### config.mk
export PLATFORM = asap7
export DESIGN_NAME = uart_core_param
export DESIGN_NICKNAME = d
export VERILOG_FILES = /design/src/rtl/uart_pkg.sv /design/src/rtl/uart_tick_gen.sv /design/src/rtl/uart_core_param.sv
export SDC_FILE = /design/constraint.sdc
export NUM_CORES = 1
export LEC_CHECK = 0
export BUFFER_PORTS_ARGS = -buffer_cell BUFx2_ASAP7_75t_R
export CAP_MARGIN = 20
export CORE_MARGIN = 1
export CORE_UTILIZATION = 45
export CORNER = TC
export CTS_CLUSTER_SIZE = 12
export DETAILED_ROUTE_END_ITERATION = 10
export PLACE_DENSITY = 0.67
export SLEW_MARGIN = 20
export SYNTH_ARGS = -nofsm -noshare
export SYNTH_HDL_FRONTEND = slang
export SYNTH_HIERARCHICAL = 1
export SYNTH_MINIMUM_KEEP_SIZE = 0
export SYNTH_SLANG_ARGS = --single-unit
export TNS_END_PERCENT = 100
### constraint.sdc
# times in ps, capacitances in fF
create_clock -name clock -period 300 [get_ports clock]
set_input_delay 30 -clock clock [delete_from_list [all_inputs] [get_ports clock]]
set_output_delay 30 -clock clock [all_outputs]
set_load 1 [all_outputs]
### src/rtl/uart_pkg.sv
// Shared types, line constants and helpers for the parametrised UART.
package uart_pkg;

  typedef enum logic [1:0] {
    PAR_NONE,
    PAR_EVEN,
    PAR_ODD
  } parity_e;

  typedef enum logic [2:0] {
    TX_IDLE,
    TX_START,
    TX_DATA,
    TX_PARITY,
    TX_STOP
  } tx_state_e;

  typedef enum logic [2:0] {
    RX_IDLE,
    RX_START,
    RX_DATA,
    RX_PARITY,
    RX_STOP
  } rx_state_e;

  localparam logic LINE_IDLE = 1'b1;
  localparam logic START_BIT = 1'b0;

  function automatic int calc_div(
    input longint clk_hz,
    input longint baud,
    input longint os
  );
    return int'(clk_hz / (baud * os));
  endfunction

  // Unused upper bits must be zero.
  function automatic logic parity_of(
    input logic [8:0] data,
    input parity_e    mode
  );
    return (mode == PAR_ODD) ? ~^data : ^data;
  endfunction

endpackage

### src/rtl/uart_tick_gen.sv
// Oversampling tick divider: one-cycle tick every DIV clocks.
module uart_tick_gen #(
  parameter int DIV = 10
) (
  input  logic clock,
  input  logic reset,
  input  logic clear,
  output logic tick
);

  localparam int CW = (DIV > 1) ? $clog2(DIV) : 1;
  localparam logic [CW-1:0] LAST = CW'(DIV - 1);

  logic [CW-1:0] cnt;

  generate
    if (DIV < 1) begin : g_bad_div
      $error("uart_tick_gen: DIV must be at least 1");
    end
  endgenerate

  always_ff @(posedge clock) begin
    if (!reset || clear) begin
      cnt <= '0;
    end else if (cnt == LAST) begin
      cnt <= '0;
    end else begin
      cnt <= cnt + 1'b1;
    end
  end

  assign tick = (cnt == LAST);

endmodule

### src/rtl/uart_core_param.sv
// Parametrised full-duplex UART with valid/ready on both sides
// and internal loopback.
module uart_core_param
  import uart_pkg::*;
#(
  parameter int CLK_HZ     = 50_000_000,
  parameter int BAUD       = 9600,
  parameter int DATA_BITS  = 8,
  parameter int PARITY     = 0,
  parameter int STOP_BITS  = 1,
  parameter int OVERSAMPLE = 16
) (
  input  logic                 clock,
  input  logic                 reset,
  input  logic                 tx_valid,
  output logic                 tx_ready,
  input  logic [DATA_BITS-1:0] tx_data,
  output logic                 tx_out,
  input  logic                 rx_in,
  input  logic                 loop_en,
  output logic                 rx_valid,
  input  logic                 rx_ready,
  output logic [DATA_BITS-1:0] rx_data,
  output logic                 rx_parity_err,
  output logic                 rx_frame_err,
  output logic                 rx_overrun
);

  localparam int DIV = calc_div(CLK_HZ, BAUD, OVERSAMPLE);
  localparam int CW  = $clog2(OVERSAMPLE);

  localparam logic [CW-1:0] OS_LAST = CW'(OVERSAMPLE - 1);
  localparam logic [CW-1:0] OS_HALF = CW'(OVERSAMPLE / 2 - 1);
  localparam logic [3:0]    DB_LAST = 4'(DATA_BITS - 1);
  localparam logic [3:0]    SB_LAST = 4'(STOP_BITS - 1);
  localparam parity_e       PMODE   = parity_e'(PARITY);
  localparam bit            HAS_PAR = (PARITY != 0);

  generate
    if (DATA_BITS < 5 || DATA_BITS > 9) begin : g_bad_bits
      $error("uart_core_param: DATA_BITS must be 5..9");
    end
    if (PARITY < 0 || PARITY > 2) begin : g_bad_par
      $error("uart_core_param: PARITY must be 0, 1 or 2");
    end
    if (STOP_BITS != 1 && STOP_BITS != 2) begin : g_bad_stop
      $error("uart_core_param: STOP_BITS must be 1 or 2");
    end
    if (OVERSAMPLE < 8 || (OVERSAMPLE % 2) != 0) begin : g_bad_os
      $error("uart_core_param: OVERSAMPLE must be even and >= 8");
    end
    if (DIV < 1) begin : g_bad_div
      $error("uart_core_param: clock too slow for BAUD*OVERSAMPLE");
    end
  endgenerate

  // ---------------- transmitter ----------------
  tx_state_e            tx_state, tx_state_d;
  logic [CW-1:0]        tx_cnt, tx_cnt_d;
  logic [3:0]           tx_bit, tx_bit_d;
  logic [DATA_BITS-1:0] tx_shreg, tx_shreg_d;
  logic                 tx_par, tx_par_d;
  logic                 tx_line, tx_line_d;
  logic                 tx_tick;
  logic                 tx_accept;
  logic                 tx_bit_end;

  assign tx_ready   = (tx_state == TX_IDLE);
  assign tx_accept  = tx_valid && tx_ready;
  assign tx_out     = tx_line;
  assign tx_bit_end = tx_tick && (tx_cnt == OS_LAST);

  // Restarted on accept so every bit, including start, is exact.
  uart_tick_gen #(
    .DIV(DIV)
  ) u_tx_tick (
    .clock(clock),
    .reset(reset),
    .clear(tx_accept),
    .tick (tx_tick)
  );

  always_comb begin
    tx_state_d = tx_state;
    tx_cnt_d   = tx_cnt;
    tx_bit_d   = tx_bit;
    tx_shreg_d = tx_shreg;
    tx_par_d   = tx_par;
    tx_line_d  = tx_line;
    if (tx_state != TX_IDLE && tx_tick) begin
      tx_cnt_d = tx_bit_end ? '0 : tx_cnt + 1'b1;
    end
    unique case (tx_state)
      TX_IDLE: begin
        tx_line_d = LINE_IDLE;
        if (tx_valid) begin
          tx_state_d = TX_START;
          tx_shreg_d = tx_data;
          tx_par_d   = parity_of(9'(tx_data), PMODE);
          tx_cnt_d   = '0;
          tx_line_d  = START_BIT;
        end
      end
      TX_START: begin
        if (tx_bit_end) begin
          tx_state_d = TX_DATA;
          tx_bit_d   = '0;
          tx_line_d  = tx_shreg[0];
        end
      end
      TX_DATA: begin
        if (tx_bit_end) begin
          if (tx_bit == DB_LAST) begin
            tx_bit_d = '0;
            if (HAS_PAR) begin
              tx_state_d = TX_PARITY;
              tx_line_d  = tx_par;
            end else begin
              tx_state_d = TX_STOP;
              tx_line_d  = LINE_IDLE;
            end
          end else begin
            tx_shreg_d = tx_shreg >> 1;
            tx_line_d  = tx_shreg[1];
            tx_bit_d   = tx_bit + 1'b1;
          end
        end
      end
      TX_PARITY: begin
        if (tx_bit_end) begin
          tx_state_d = TX_STOP;
          tx_line_d  = LINE_IDLE;
        end
      end
      TX_STOP: begin
        tx_line_d = LINE_IDLE;
        if (tx_bit_end) begin
          if (tx_bit == SB_LAST) begin
            tx_state_d = TX_IDLE;
          end else begin
            tx_bit_d = tx_bit + 1'b1;
          end
        end
      end
      default: begin
        tx_state_d = TX_IDLE;
        tx_line_d  = LINE_IDLE;
      end
    endcase
  end

  always_ff @(posedge clock) begin
    if (!reset) begin
      tx_state <= TX_IDLE;
      tx_cnt   <= '0;
      tx_bit   <= '0;
      tx_shreg <= '0;
      tx_par   <= 1'b0;
      tx_line  <= LINE_IDLE;
    end else begin
      tx_state <= tx_state_d;
      tx_cnt   <= tx_cnt_d;
      tx_bit   <= tx_bit_d;
      tx_shreg <= tx_shreg_d;
      tx_par   <= tx_par_d;
      tx_line  <= tx_line_d;
    end
  end

  // ---------------- receiver ----------------
  rx_state_e            rx_state, rx_state_d;
  logic [CW-1:0]        rx_cnt, rx_cnt_d;
  logic [3:0]           rx_bit, rx_bit_d;
  logic [DATA_BITS-1:0] rx_shreg, rx_shreg_d;
  logic                 rx_par, rx_par_d;
  logic                 rx_tick;
  logic                 loop_q;
  logic [2:0]           sync;
  logic                 rx_line;
  logic                 rx_fall;
  logic                 rx_sample;
  logic [CW-1:0]        rx_target;
  logic                 done;
  logic                 done_perr;

  assign rx_line   = sync[1];
  assign rx_fall   = sync[2] && !sync[1];
  assign rx_target = (rx_state == RX_START) ? OS_HALF : OS_LAST;
  assign rx_sample = rx_tick && (rx_cnt == rx_target);
  assign done_perr = HAS_PAR &&
                     (rx_par != parity_of(9'(rx_shreg), PMODE));

  uart_tick_gen #(
    .DIV(DIV)
  ) u_rx_tick (
    .clock(clock),
    .reset(reset),
    .clear(1'b0),
    .tick (rx_tick)
  );

  // Loop select only moves between frames.
  always_ff @(posedge clock) begin
    if (!reset) begin
      loop_q <= 1'b0;
      sync   <= {3{LINE_IDLE}};
    end else begin
      if (rx_state == RX_IDLE) begin
        loop_q <= loop_en;
      end
      sync <= {sync[1:0], loop_q ? tx_line : rx_in};
    end
  end

  always_comb begin
    rx_state_d = rx_state;
    rx_cnt_d   = rx_cnt;
    rx_bit_d   = rx_bit;
    rx_shreg_d = rx_shreg;
    rx_par_d   = rx_par;
    done       = 1'b0;
    if (rx_state != RX_IDLE && rx_tick) begin
      rx_cnt_d = rx_sample ? '0 : rx_cnt + 1'b1;
    end
    unique case (rx_state)
      RX_IDLE: begin
        // A held-low line gives no new edge, so breaks cannot re-arm.
        if (rx_fall) begin
          rx_state_d = RX_START;
          rx_cnt_d   = '0;
        end
      end
      RX_START: begin
        if (rx_sample) begin
          if (rx_line) begin
            rx_state_d = RX_IDLE;
          end else begin
            rx_state_d = RX_DATA;
            rx_bit_d   = '0;
          end
        end
      end
      RX_DATA: begin
        if (rx_sample) begin
          rx_shreg_d = {rx_line, rx_shreg[DATA_BITS-1:1]};
          if (rx_bit == DB_LAST) begin
            rx_bit_d   = '0;
            rx_state_d = HAS_PAR ? RX_PARITY : RX_STOP;
          end else begin
            rx_bit_d = rx_bit + 1'b1;
          end
        end
      end
      RX_PARITY: begin
        if (rx_sample) begin
          rx_par_d   = rx_line;
          rx_state_d = RX_STOP;
        end
      end
      RX_STOP: begin
        if (rx_sample) begin
          done       = 1'b1;
          rx_state_d = RX_IDLE;
        end
      end
      default: begin
        rx_state_d = RX_IDLE;
      end
    endcase
  end

  always_ff @(posedge clock) begin
    if (!reset) begin
      rx_state <= RX_IDLE;
      rx_cnt   <= '0;
      rx_bit   <= '0;
      rx_shreg <= '0;
      rx_par   <= 1'b0;
    end else begin
      rx_state <= rx_state_d;
      rx_cnt   <= rx_cnt_d;
      rx_bit   <= rx_bit_d;
      rx_shreg <= rx_shreg_d;
      rx_par   <= rx_par_d;
    end
  end

  always_ff @(posedge clock) begin
    if (!reset) begin
      rx_valid      <= 1'b0;
      rx_data       <= '0;
      rx_parity_err <= 1'b0;
      rx_frame_err  <= 1'b0;
      rx_overrun    <= 1'b0;
    end else if (done) begin
      rx_data       <= rx_shreg;
      rx_parity_err <= done_perr;
      rx_frame_err  <= !rx_line;
      rx_valid      <= 1'b1;
      rx_overrun    <= rx_valid && !rx_ready;
    end else if (rx_valid && rx_ready) begin
      rx_valid   <= 1'b0;
      rx_overrun <= 1'b0;
    end
  end

endmodule

; Yosys cells after proc, flatten, opt, wreduce, memory -nomap -nowiden
; Cells that the tools add are included.
[word_totals]
register_bits = 72
out_inout_bits = 14
word_cells = 136
inputBits = 14
[classes]
addsub = 6
n_mux = 52
n_eq_ne = 30
n_reduce_logical = 30
bitwise_logic = 1
[ops]
columns = operator, count
row1 = $mux 4, 18
row2 = $mux 3, 13
row3 = $ne 2x2->1 const B, 16
row4 = $pmux 3 s5, 2
row5 = $mux 8, 3
row6 = $add 9x1->9 const B, 2
row7 = $eq 9x9->1 const B, 2
row8 = $add 4x1->4 const B, 4
row9 = $pmux 8 s2, 1
row10 = $eq 3x2->1 const B, 4
row11 = $pmux 4 s3, 1
row12 = $mux 1, 11
row13 = $reduce_bool 3->1, 3
row14 = $eq 4x3->1 const B, 2
row15 = $logic_and 1x1->1, 8
row16 = $pmux 4 s2, 1
row17 = $reduce_and 4->1, 2
row18 = $reduce_and 7->1, 1
row19 = $eq 3x1->1 const B, 2
row20 = $eq 3x3->1 const B, 2
row21 = $logic_not 3->1, 2
row22 = $reduce_and 6->1, 1
row23 = $reduce_bool 2->1, 3
row24 = $reduce_and 5->1, 1
row25 = other kinds (11), 14

; Longest topological paths before layout
; Gate-level depths: netlist of the first run.
[logic_depth]
word_depth = 8
depth_mapped = 9
depth_no_buf = 8

; By module
; Netlist of the first run, hierarchy kept.
[modules_own_cells]
columns = module, area_each_um2, cells_each, seq_area_each_um2, n_inst
row1 = uart_core_param, 40.095, 310, 15.746, 1
row2 = uart_tick_gen, 5.730, 42, 2.624, 2

; Worst setup path before layout of the first run
; OpenSTA, ideal clock, no wires.
[synth_path]
path_kind = register to register
start = reg u_rx_tick.cnt[0]
end = reg rx_bit[2]
slack_ps = -48.8
synth_period_minus_slack_ps = 348.8
t_arrival_ps = 327.2
path_buffers = 1
path_stages_with_launch = 10
required_ps = 278.4
setup_time_ps = 21.6
cell_sequence = DFFHQNx1 NAND2x1 OR4x1 NOR2x1 INVx2 OR5x1 BUFx3 OR2x2 OR4x1 AOI21x1
[synth_via]
elab_chain_len = 4
word_cells_on_any_way = 5
cone_classes = 3 x eq/ne / 2 x reduce/logical
[synth_rtl]
columns = item, line_no
row1 = start: declaration, uart_tick_gen.sv:14  ; logic [CW-1:0] cnt;
row2 = start signal: assignment, uart_tick_gen.sv:28  ; cnt <= cnt + 1'b1;
row3 = $eq 9x9->1 (*), uart_tick_gen.sv:32  ; assign tick = (cnt == LAST);
row4 = named net rx_tick, uart_core_param.sv:176  ; logic rx_tick;
row5 = $logic_and 1x1->1 (*), uart_core_param.sv:189  ; assign rx_sample = rx_tick && (rx_cnt == rx_target);
row6 = $ne 2x2->1 (no line), --
row7 = $reduce_and 4->1 (no line) (*), --
row8 = end signal: assignment, uart_core_param.sv:282  ; rx_bit <= rx_bit_d;
row9 = end: declaration, uart_core_param.sv:173  ; logic [3:0] rx_bit, rx_bit_d;
; Mark *: on every way through the listed nets, which the timed path passes. The rest lies on a longest branch.
; A chain may end at the register's enable or synchronous reset.

; Worst setup path after layout of the first run
[layout_path]
start = reg u_rx_tick.cnt[3]
end = reg rx_state[2]
[layout_via]
elab_chain_len = 4
word_cells_on_any_way = 7
cone_classes = 5 x eq/ne / 2 x reduce/logical
[layout_rtl]
columns = item, line_no
row1 = $eq 9x9->1 (*), uart_tick_gen.sv:32
row2 = named net rx_tick, uart_core_param.sv:176
row3 = $logic_and 1x1->1 (*), uart_core_param.sv:189
row4 = $ne 2x2->1 (no line), --
row5 = $reduce_and 6->1 (no line) (*), --
row6 = end signal: assignment, uart_core_param.sv:280  ; rx_state <= rx_state_d;
row7 = end: declaration, uart_core_param.sv:171  ; rx_state_e rx_state, rx_state_d;
; Marks and branches as above.

==> summary.md, run 1 <==
| Metric | Value |
|---|---|
| Io pins | `28` |
| Post-route ant nets | `0` |
| Highest clock rate | `3140 MHz` |
| Max_cap viols | `0` |
| Slowest Stage Delay on Critical Path | `66 ps` |
| IO buf count | `26` |
| Critical path fanouts, max | `6` |
| Worst setup EP type | `register` |
| Most common cell after layout, fill and taps aside | `DFFHQNx1` |
| Unique masters post-synth | `39` |
| Endpoints failing setup | `21` |
| CP required | `349 ps` |
| Global route overflow | `0` |
| Total Nets Final | `470` |
| Drt wl/cell | `1.54 um` |
| Worst r2r src | `u_rx_tick/cnt[3]$_SDFF_PP0_` |
| Share of cells above drive strength 1 | `38.4%` |
| DRT Pass-1 Iters | `3` |
| Status | `finished, violations left` |
| Worst slew margin | `67.8%` |
| Critical path's top delay family | `simple AND/OR/NAND/NOR gates` |
| Actual slew at the worst max-slew pin | `103 ps` |
| Tcrit/Tclk final | `106%` |
| DIE HEIGHT | `12.7 um` |
| Clock Path Buffers | `2` |
| Clock skew | `4.78 ps` |
| Cell Pwr Density | `10800 nW/um^2` |
| Final worst path period need | `318 ps` |
| Crit. Startpoint | `u_rx_tick/cnt[3]$_SDFF_PP0_` |
| Synth Instances | `394` |
| Synthesized area per cell | `0.131 um^2` |
| PnR worst setup slack | `-18.5 ps` |
| Peak VDD IR | `0.00950 V` |
| Layout Cells excl Fill | `539` |
| CTS tree | `done` |
| Unrepaired setup endpoints after global routing | `true` |
| Hold crit path type | `in2reg` |
| Die Area | `161 um^2` |
| Static Leak | `0.0610 uW` |
| Cell Area, Placed | `56.9 um^2` |
| Cell Rows | `39` |
| First-pass GRT wire length | `1.40 mm` |
| TNS Setup | `-240 ps` |
| Final Max Tran Viols | `0` |
| Pre-CTS WS | `-21.5 ps` |
| Largest net degree at the start of global routing | `42` |
| Vias in the first global route | `3330` |
| H-tree Lvls | `3` |
| Hold Startpoint | `rx_in` |
| # diodes | `0` |
| WL final | `829 um` |
| Final Hold Fails | `0` |
| Flops & latches, synth | `72` |
| Failing checks | `negative setup slack` |
| Residual DRC | `0` |
| CP startpoint kind | `register` |
| Clock Latency Late Sink | `64 ps` |
| CP cell instances | `NAND2x1 -> OR4x1 -> NOR2x1 -> INVx2 -> OR5x2 -> OA31x2 -> OR5x1 -> AOI21x1` |
| Layout area overhead | `18.6%` |
| Crit-path slowest cell | `OR5x2` |
| Finished Cell Area | `61.1 um^2` |
| Starting DRT DRC Count | `113` |
| Clk sinks | `72` |
| Worst path arrival time | `367 ps` |
| Clock transition at path regs | `24 ps` |
| Synth Cell Area | `51.6 um^2` |
| Dpl cells | `510` |
| Dpl hpwl | `584 um` |
| Yosys Warn Count | `34` |
| Via count | `3604` |
| Crit Path Class | `reg2reg` |
| Worst Path Buf+Inv | `1` |
| Die width | `12.7 um` |
| Total Routing Usage GR | `6.41%` |
| Root Driver | `BUFx4` |
| CTS Buf Count | `9` |
| # fillers | `571` |
| Register area share after synthesis | `40.7%` |
| Most frequent cells in the layout | `72 x DFFHQNx1, 47 x INVx1, 41 x NAND2x1` |
| Core Area | `112 um^2` |
| Vias per cell | `6.69` |
| Starting density of the core | `46.0%` |
| Routability cong. | `0.532` |
cells in the mapped netlist, drive strengths merged:
cell type,n,area (um^2)
OA21,18,1.84
OR4,9,0.948
NOR3,1,0.160
AND5,4,0.467
NAND3,1,0.160
AO31,1,0.233
XOR2,5,0.802
NOR2,12,1.05
OR2,8,0.700
NAND2,42,3.73
OR3,26,2.27
AO21,4,0.350
OR5,2,0.233
AOI211,8,1.40
AO221,1,0.160
AND3,28,2.48
DFFHQN,72,21.0
AO32,1,0.117
AOI21,9,1.05
AND2,9,0.904
TIELO,1,0.0437
AND4,11,1.15
BUF,23,2.11
AO211,1,0.233
OAI21,14,1.63
INV,50,2.25
OA211,30,3.50
OAI22,1,0.146
OA31,2,0.437
layout make-up:
type	count	area, um^2	share of cell area, %
Clock buffer	14	2.78	4.56
Clock inverter	2	0.175	0.286
Inverter	50	2.26	3.70
Multi-Input combinational cell	249	26.5	43.3
Sequential cell	72	21.0	34.3
Tap cell	78	2.27	3.72
Tie cell	2	0.0875	0.143
Timing Repair Buffer	72	6.08	9.95
per-stage QoR:
stage	hold slack, ps	power, uW	util, %
after global placement	47.1	367	50.8
after detailed placement	47.1	367	50.8
final	3.91	661	54.6
after CTS	1.40	663	54.2
after global routing	0.938	676	54.6
after floorplan	32.6	360	-
registers in the layout (all words and copies together), names as in the netlist, 3 cells and up:
name,flops
rx_cnt,4
tx_shreg,8
rx_data,8
rx_state,3
tx_cnt,4
rx_bit,4
u_tx_tick/cnt,9
tx_state,3
tx_bit,4
sync,3
rx_shreg,8
u_rx_tick/cnt,9
metal layers:
metal / part of all wire (%) / vias up / GRT usage, % / routed length [um]
M4: 5.5 / 28 / 2.22 / 46
M5: 2.7 / 0 / 2.09 / 22
M7: 0 / - / 0 / 0
M6: 0 / 0 / 0 / 0
M2: 43 / 1963 / 15.1 / 359
M1: - / 1485 / - / -
M3: 48 / 128 / 12.1 / 400
cell families after synthesis:
group                     count (synthesis)  synth area share (%)
and+or+nand+nor                         153                  27.7
AOI/OAI and AO/OA                        90                  21.5
buffers and inverters                    73                  8.46
DFF                                      72                  40.7
xor gates and xnor gates                  5                  1.56
other                                     1                0.0848
worst paths after layout:
| path | end | slack [ps] | cells past startpoint |
|---|---|---|---|
| setup / recovery | rx_state[2]$_SDFFE_PN0P_ | -18 | 8 |
| hold / removal | sync[0]$_SDFF_PN1_ | 4 | 4 |
| setup reg to reg | rx_state[2]$_SDFFE_PN0P_ | -18 | 8 |
| hold reg to reg | sync[1]$_SDFF_PN1_ | 47 | 1 |
what timing repair did:
item / CTS / global route
endpoints found under the setup margin: 22 / 29
endpoints found under the hold margin: 2 / 1
gates resized for setup: 4 / 3
gates cloned: 2 / 1
setup buffers: 4 / 3
pin swaps: 5 / 12
hold buffers: 2 / 1
worst reg2reg max path, stage delays in order (launching register included):
cell and delay [ps]:
DFFHQNx1 60, NAND2x1 11, OR4x1 43, NOR2x1 21, INVx2 11, OR5x2 66
OA31x2 31, OR5x1 48, AOI21x1 14
where the power goes:
part	internal, uW	switching [uW]	leakage [uW]	total (uW)
Clock	195	109	0.00428	305
Combinational	26.3	32.7	0.0408	59.0
Sequential	292	4.67	0.0159	297
Note: power is estimated with default switching activity, not from simulation.
==> inputs of run 2 (changes only) <==
--- a/config.mk
+++ b/config.mk
@@ -12,6 +12,7 @@
 export CORNER = TC
 export CTS_CLUSTER_SIZE = 12
 export DETAILED_ROUTE_END_ITERATION = 10
+export GPL_TIMING_DRIVEN = 0
 export PLACE_DENSITY = 0.67
 export SLEW_MARGIN = 20
 export SYNTH_ARGS = -nofsm -noshare
@@ -19,4 +20,4 @@
 export SYNTH_HIERARCHICAL = 1
 export SYNTH_MINIMUM_KEEP_SIZE = 0
 export SYNTH_SLANG_ARGS = --single-unit
-export TNS_END_PERCENT = 100
+export TNS_END_PERCENT = 10
==> run 2 against run 1 <==
Against the previous run:
- the run still ends with negative setup slack unresolved
- via count shrank 3.4%
- core utilization down 0.69 points
- cell count is 1.1% lower
- sequential share of layout area increased by 0.44 points
- sequential power barely moved
==> summary.md, run 2 (synthesized netlist as in run 1, its figures left out) <==
| Metric | Value |
|---|---|
| CTS Buf Count | `9 (unchanged)` |
| Most frequent cells in the layout | `72 x DFFHQNx1, 47 x INVx1, 41 x NAND2x1` |
| WL final | `827 um (-0.24%)` |
| TNS Setup | `-354 ps (-114 ps)` |
| Vias in the first global route | `3258 (-2.2%)` |
| M3 WL | `385 um (-3.8%)` |
| PnR worst setup slack | `-22.7 ps (-4.23 ps)` |
| Worst hold margin | `5.47 ps (+1.56 ps)` |
| Peak VDD IR | `0.00417 V (-56%)` |
| Crit path to | `rx_bit[2]$_SDFFE_PN0P_` |
| Clock Latency Late Sink | `63 ps (about the same)` |
| Final worst path period need | `323 ps (+4.23 ps)` |
| Hold Crit Depth | `4 (unchanged)` |
| Dpl hpwl | `582 um (-0.36%)` |
| Worst path arrival time | `371 ps (+4 ps)` |
| Clock skew | `4.28 ps (-0.494 ps)` |
| Starting DRT DRC Count | `78 (-31%)` |
| Status | `finished, violations left` |
| Core Area | `112 um^2 (unchanged)` |
| Total Nets Final | `464 (-1.3%)` |
| Final Hold Fails | `0 (unchanged)` |
| Routability cong. | `0.530 (-0.26%)` |
| Cell Rows | `39 (unchanged)` |
| Crit. Startpoint | `u_rx_tick/cnt[0]$_SDFF_PP0_` |
| Worst setup EP type | `register` |
| Unrepaired setup endpoints after global routing | `true` |
| Residual DRC | `0 (unchanged)` |
| Largest registers | `u_rx_tick/cnt x9, u_tx_tick/cnt x9` |
| # diodes | `0 (unchanged)` |
| Post-route ant nets | `0 (unchanged)` |
| Endpoints failing setup | `28 (+33%)` |
| Cell Pwr Density | `10400 nW/um^2 (-4.1%)` |
| Clock Path Buffers | `2 (unchanged)` |
| Root Driver | `BUFx4` |
| Most common cell after layout, fill and taps aside | `DFFHQNx1` |
| Register-to-Register Setup Slack | `-23 ps (-4 ps)` |
| M4 wire length | `50 um (+8.7%)` |
| Layout Utilization | `53.9% (-0.69 points)` |
| Total power | `626 uW (-5.3%)` |
| Tcrit/Tclk final | `108% (+1.4 points)` |
| IO buf count | `26 (unchanged)` |
| Reg2reg path depth | `9 (+1)` |
| Via count | `3481 (-3.4%)` |
| First-pass GRT wire length | `1.41 mm (+1.0%)` |
| Share of cells above drive strength 1 | `37.6% (-0.81 points)` |
| Highest clock rate | `3100 MHz (-1.3%)` |
| Die Area | `161 um^2 (unchanged)` |
| Total Routing Usage GR | `6.50% (+0.094 points)` |
| Clock transition at path regs | `24 ps (about the same)` |
| Max_cap viols | `0 (unchanged)` |
| M2 Wirelength | `371 um (+3.3%)` |
| CP required | `349 ps (about the same)` |
| DIE HEIGHT | `12.7 um (unchanged)` |
| H-tree Lvls | `3 (unchanged)` |
| Critical path fanouts, max | `6 (unchanged)` |
| Layout area overhead | `17.1%` |
| Hold crit path type | `in2reg` |
| Actual slew at the worst max-slew pin | `62.2 ps (-40.9 ps)` |
| Starting density of the core | `46.0% (unchanged)` |
| Io pins | `28 (unchanged)` |
| Worst slew margin | `80.6% (+13 points)` |
| Global route overflow | `0 (unchanged)` |
| Final Max Tran Viols | `0 (unchanged)` |
| Clk sinks | `72 (unchanged)` |
| Static Leak | `0.0583 uW (-4.3%)` |
| CTS tree | `done` |
| CP startpoint kind | `register` |
| Failing checks | `negative setup slack` |
| Largest net degree at the start of global routing | `13 (-69%)` |
| Vias per cell | `6.53 (-2.3%)` |
| Worst r2r src | `u_rx_tick/cnt[0]$_SDFF_PP0_` |
| Crit Path Class | `reg2reg` |
| RR Endpoint | `rx_bit[2]$_SDFFE_PN0P_` |
| Die width | `12.7 um (unchanged)` |
| Drt wl/cell | `1.55 um (+0.88%)` |
| DRT Pass-1 Iters | `4 (+1)` |
==> run 2: through the flow <==
step | instances | instance area (um^2) | worst slack (ps)
after floorplan | 395 | 51.6 | -39.4
after global placement | 499 | 55.8 | -58.2
after detailed placement | 499 | 55.8 | -59.5
after CTS | 532 | 60.1 | -22.0
after global routing | 533 | 60.4 | -32.4
final | 533 | 60.4 | -22.7
==> run 2: where the power goes <==
group | switching, uW | total (uW) | internal [uW] | leakage, uW
sequential | 5.38 | 298 | 292 | 0.0159
clock | 103 | 264 | 161 | 0.00347
combinational | 33.3 | 63.5 | 30.1 | 0.0390
==> run 2: per-layer routing <==
layer | share of wire, % | track usage, %
M2 | 45 | 15.6
M3 | 47 | 12.1
M4 | 6.0 | 2.49
M5 | 2.5 | 1.71
M6 | 0 | 0
M7 | 0 | 0
==> run 2: layout make-up <==
cell class | count | area (um^2)
clock buffer | 15 | 2.43
tie | 2 | 0.0875
buffer | 23 | 2.27
timing repair buffer | 43 | 3.32
fill | 555 | 51.7
inverter | 50 | 2.26
sequential | 72 | 21.0
multi-input combinational | 249 | 26.6
clock inverter | 1 | 0.0729
tap | 78 | 2.27
==> run 2: worst min-delay path by stage <==
| stage | slack, ps | startpoint | to |
|---|---|---|---|
| 2_1_floorplan | 33 | reset | u_tx_tick/cnt[1]$_SDFF_PP0_ |
| 3_3_place_gp | 47 | sync[0]$_SDFF_PN1_ | sync[1]$_SDFF_PN1_ |
| 3_5_place_dp | 46 | sync[0]$_SDFF_PN1_ | sync[1]$_SDFF_PN1_ |
| 4_1_cts | 1 | tx_data[7] | tx_shreg[7]$_SDFFE_PN0P_ |
| 5_1_grt | 3 | rx_in | sync[0]$_SDFF_PN1_ |
| 6_report | 5 | rx_in | sync[0]$_SDFF_PN1_ |
==> run 2: worst max-delay path, cell delays in order, from the launching register on <==
cell	delay, ps
DFFHQNx1	64
NAND2x1	12
OR4x1	43
NOR2x1	19
INVx2	10
OR5x1	51
BUFx6f	27
OR2x6	28
OR4x1	39
AOI21x1	13
==> run 2: repair_timing <==
item | CTS | global route
gates cloned | 1 | 0
hold buffers | 3 | 1
endpoints found under the hold margin | 4 | 1
setup buffers | 13 | 0
setup endpoints to repair | 38 | 37
resized for setup | 10 | 2
pin swaps | 7 | 3
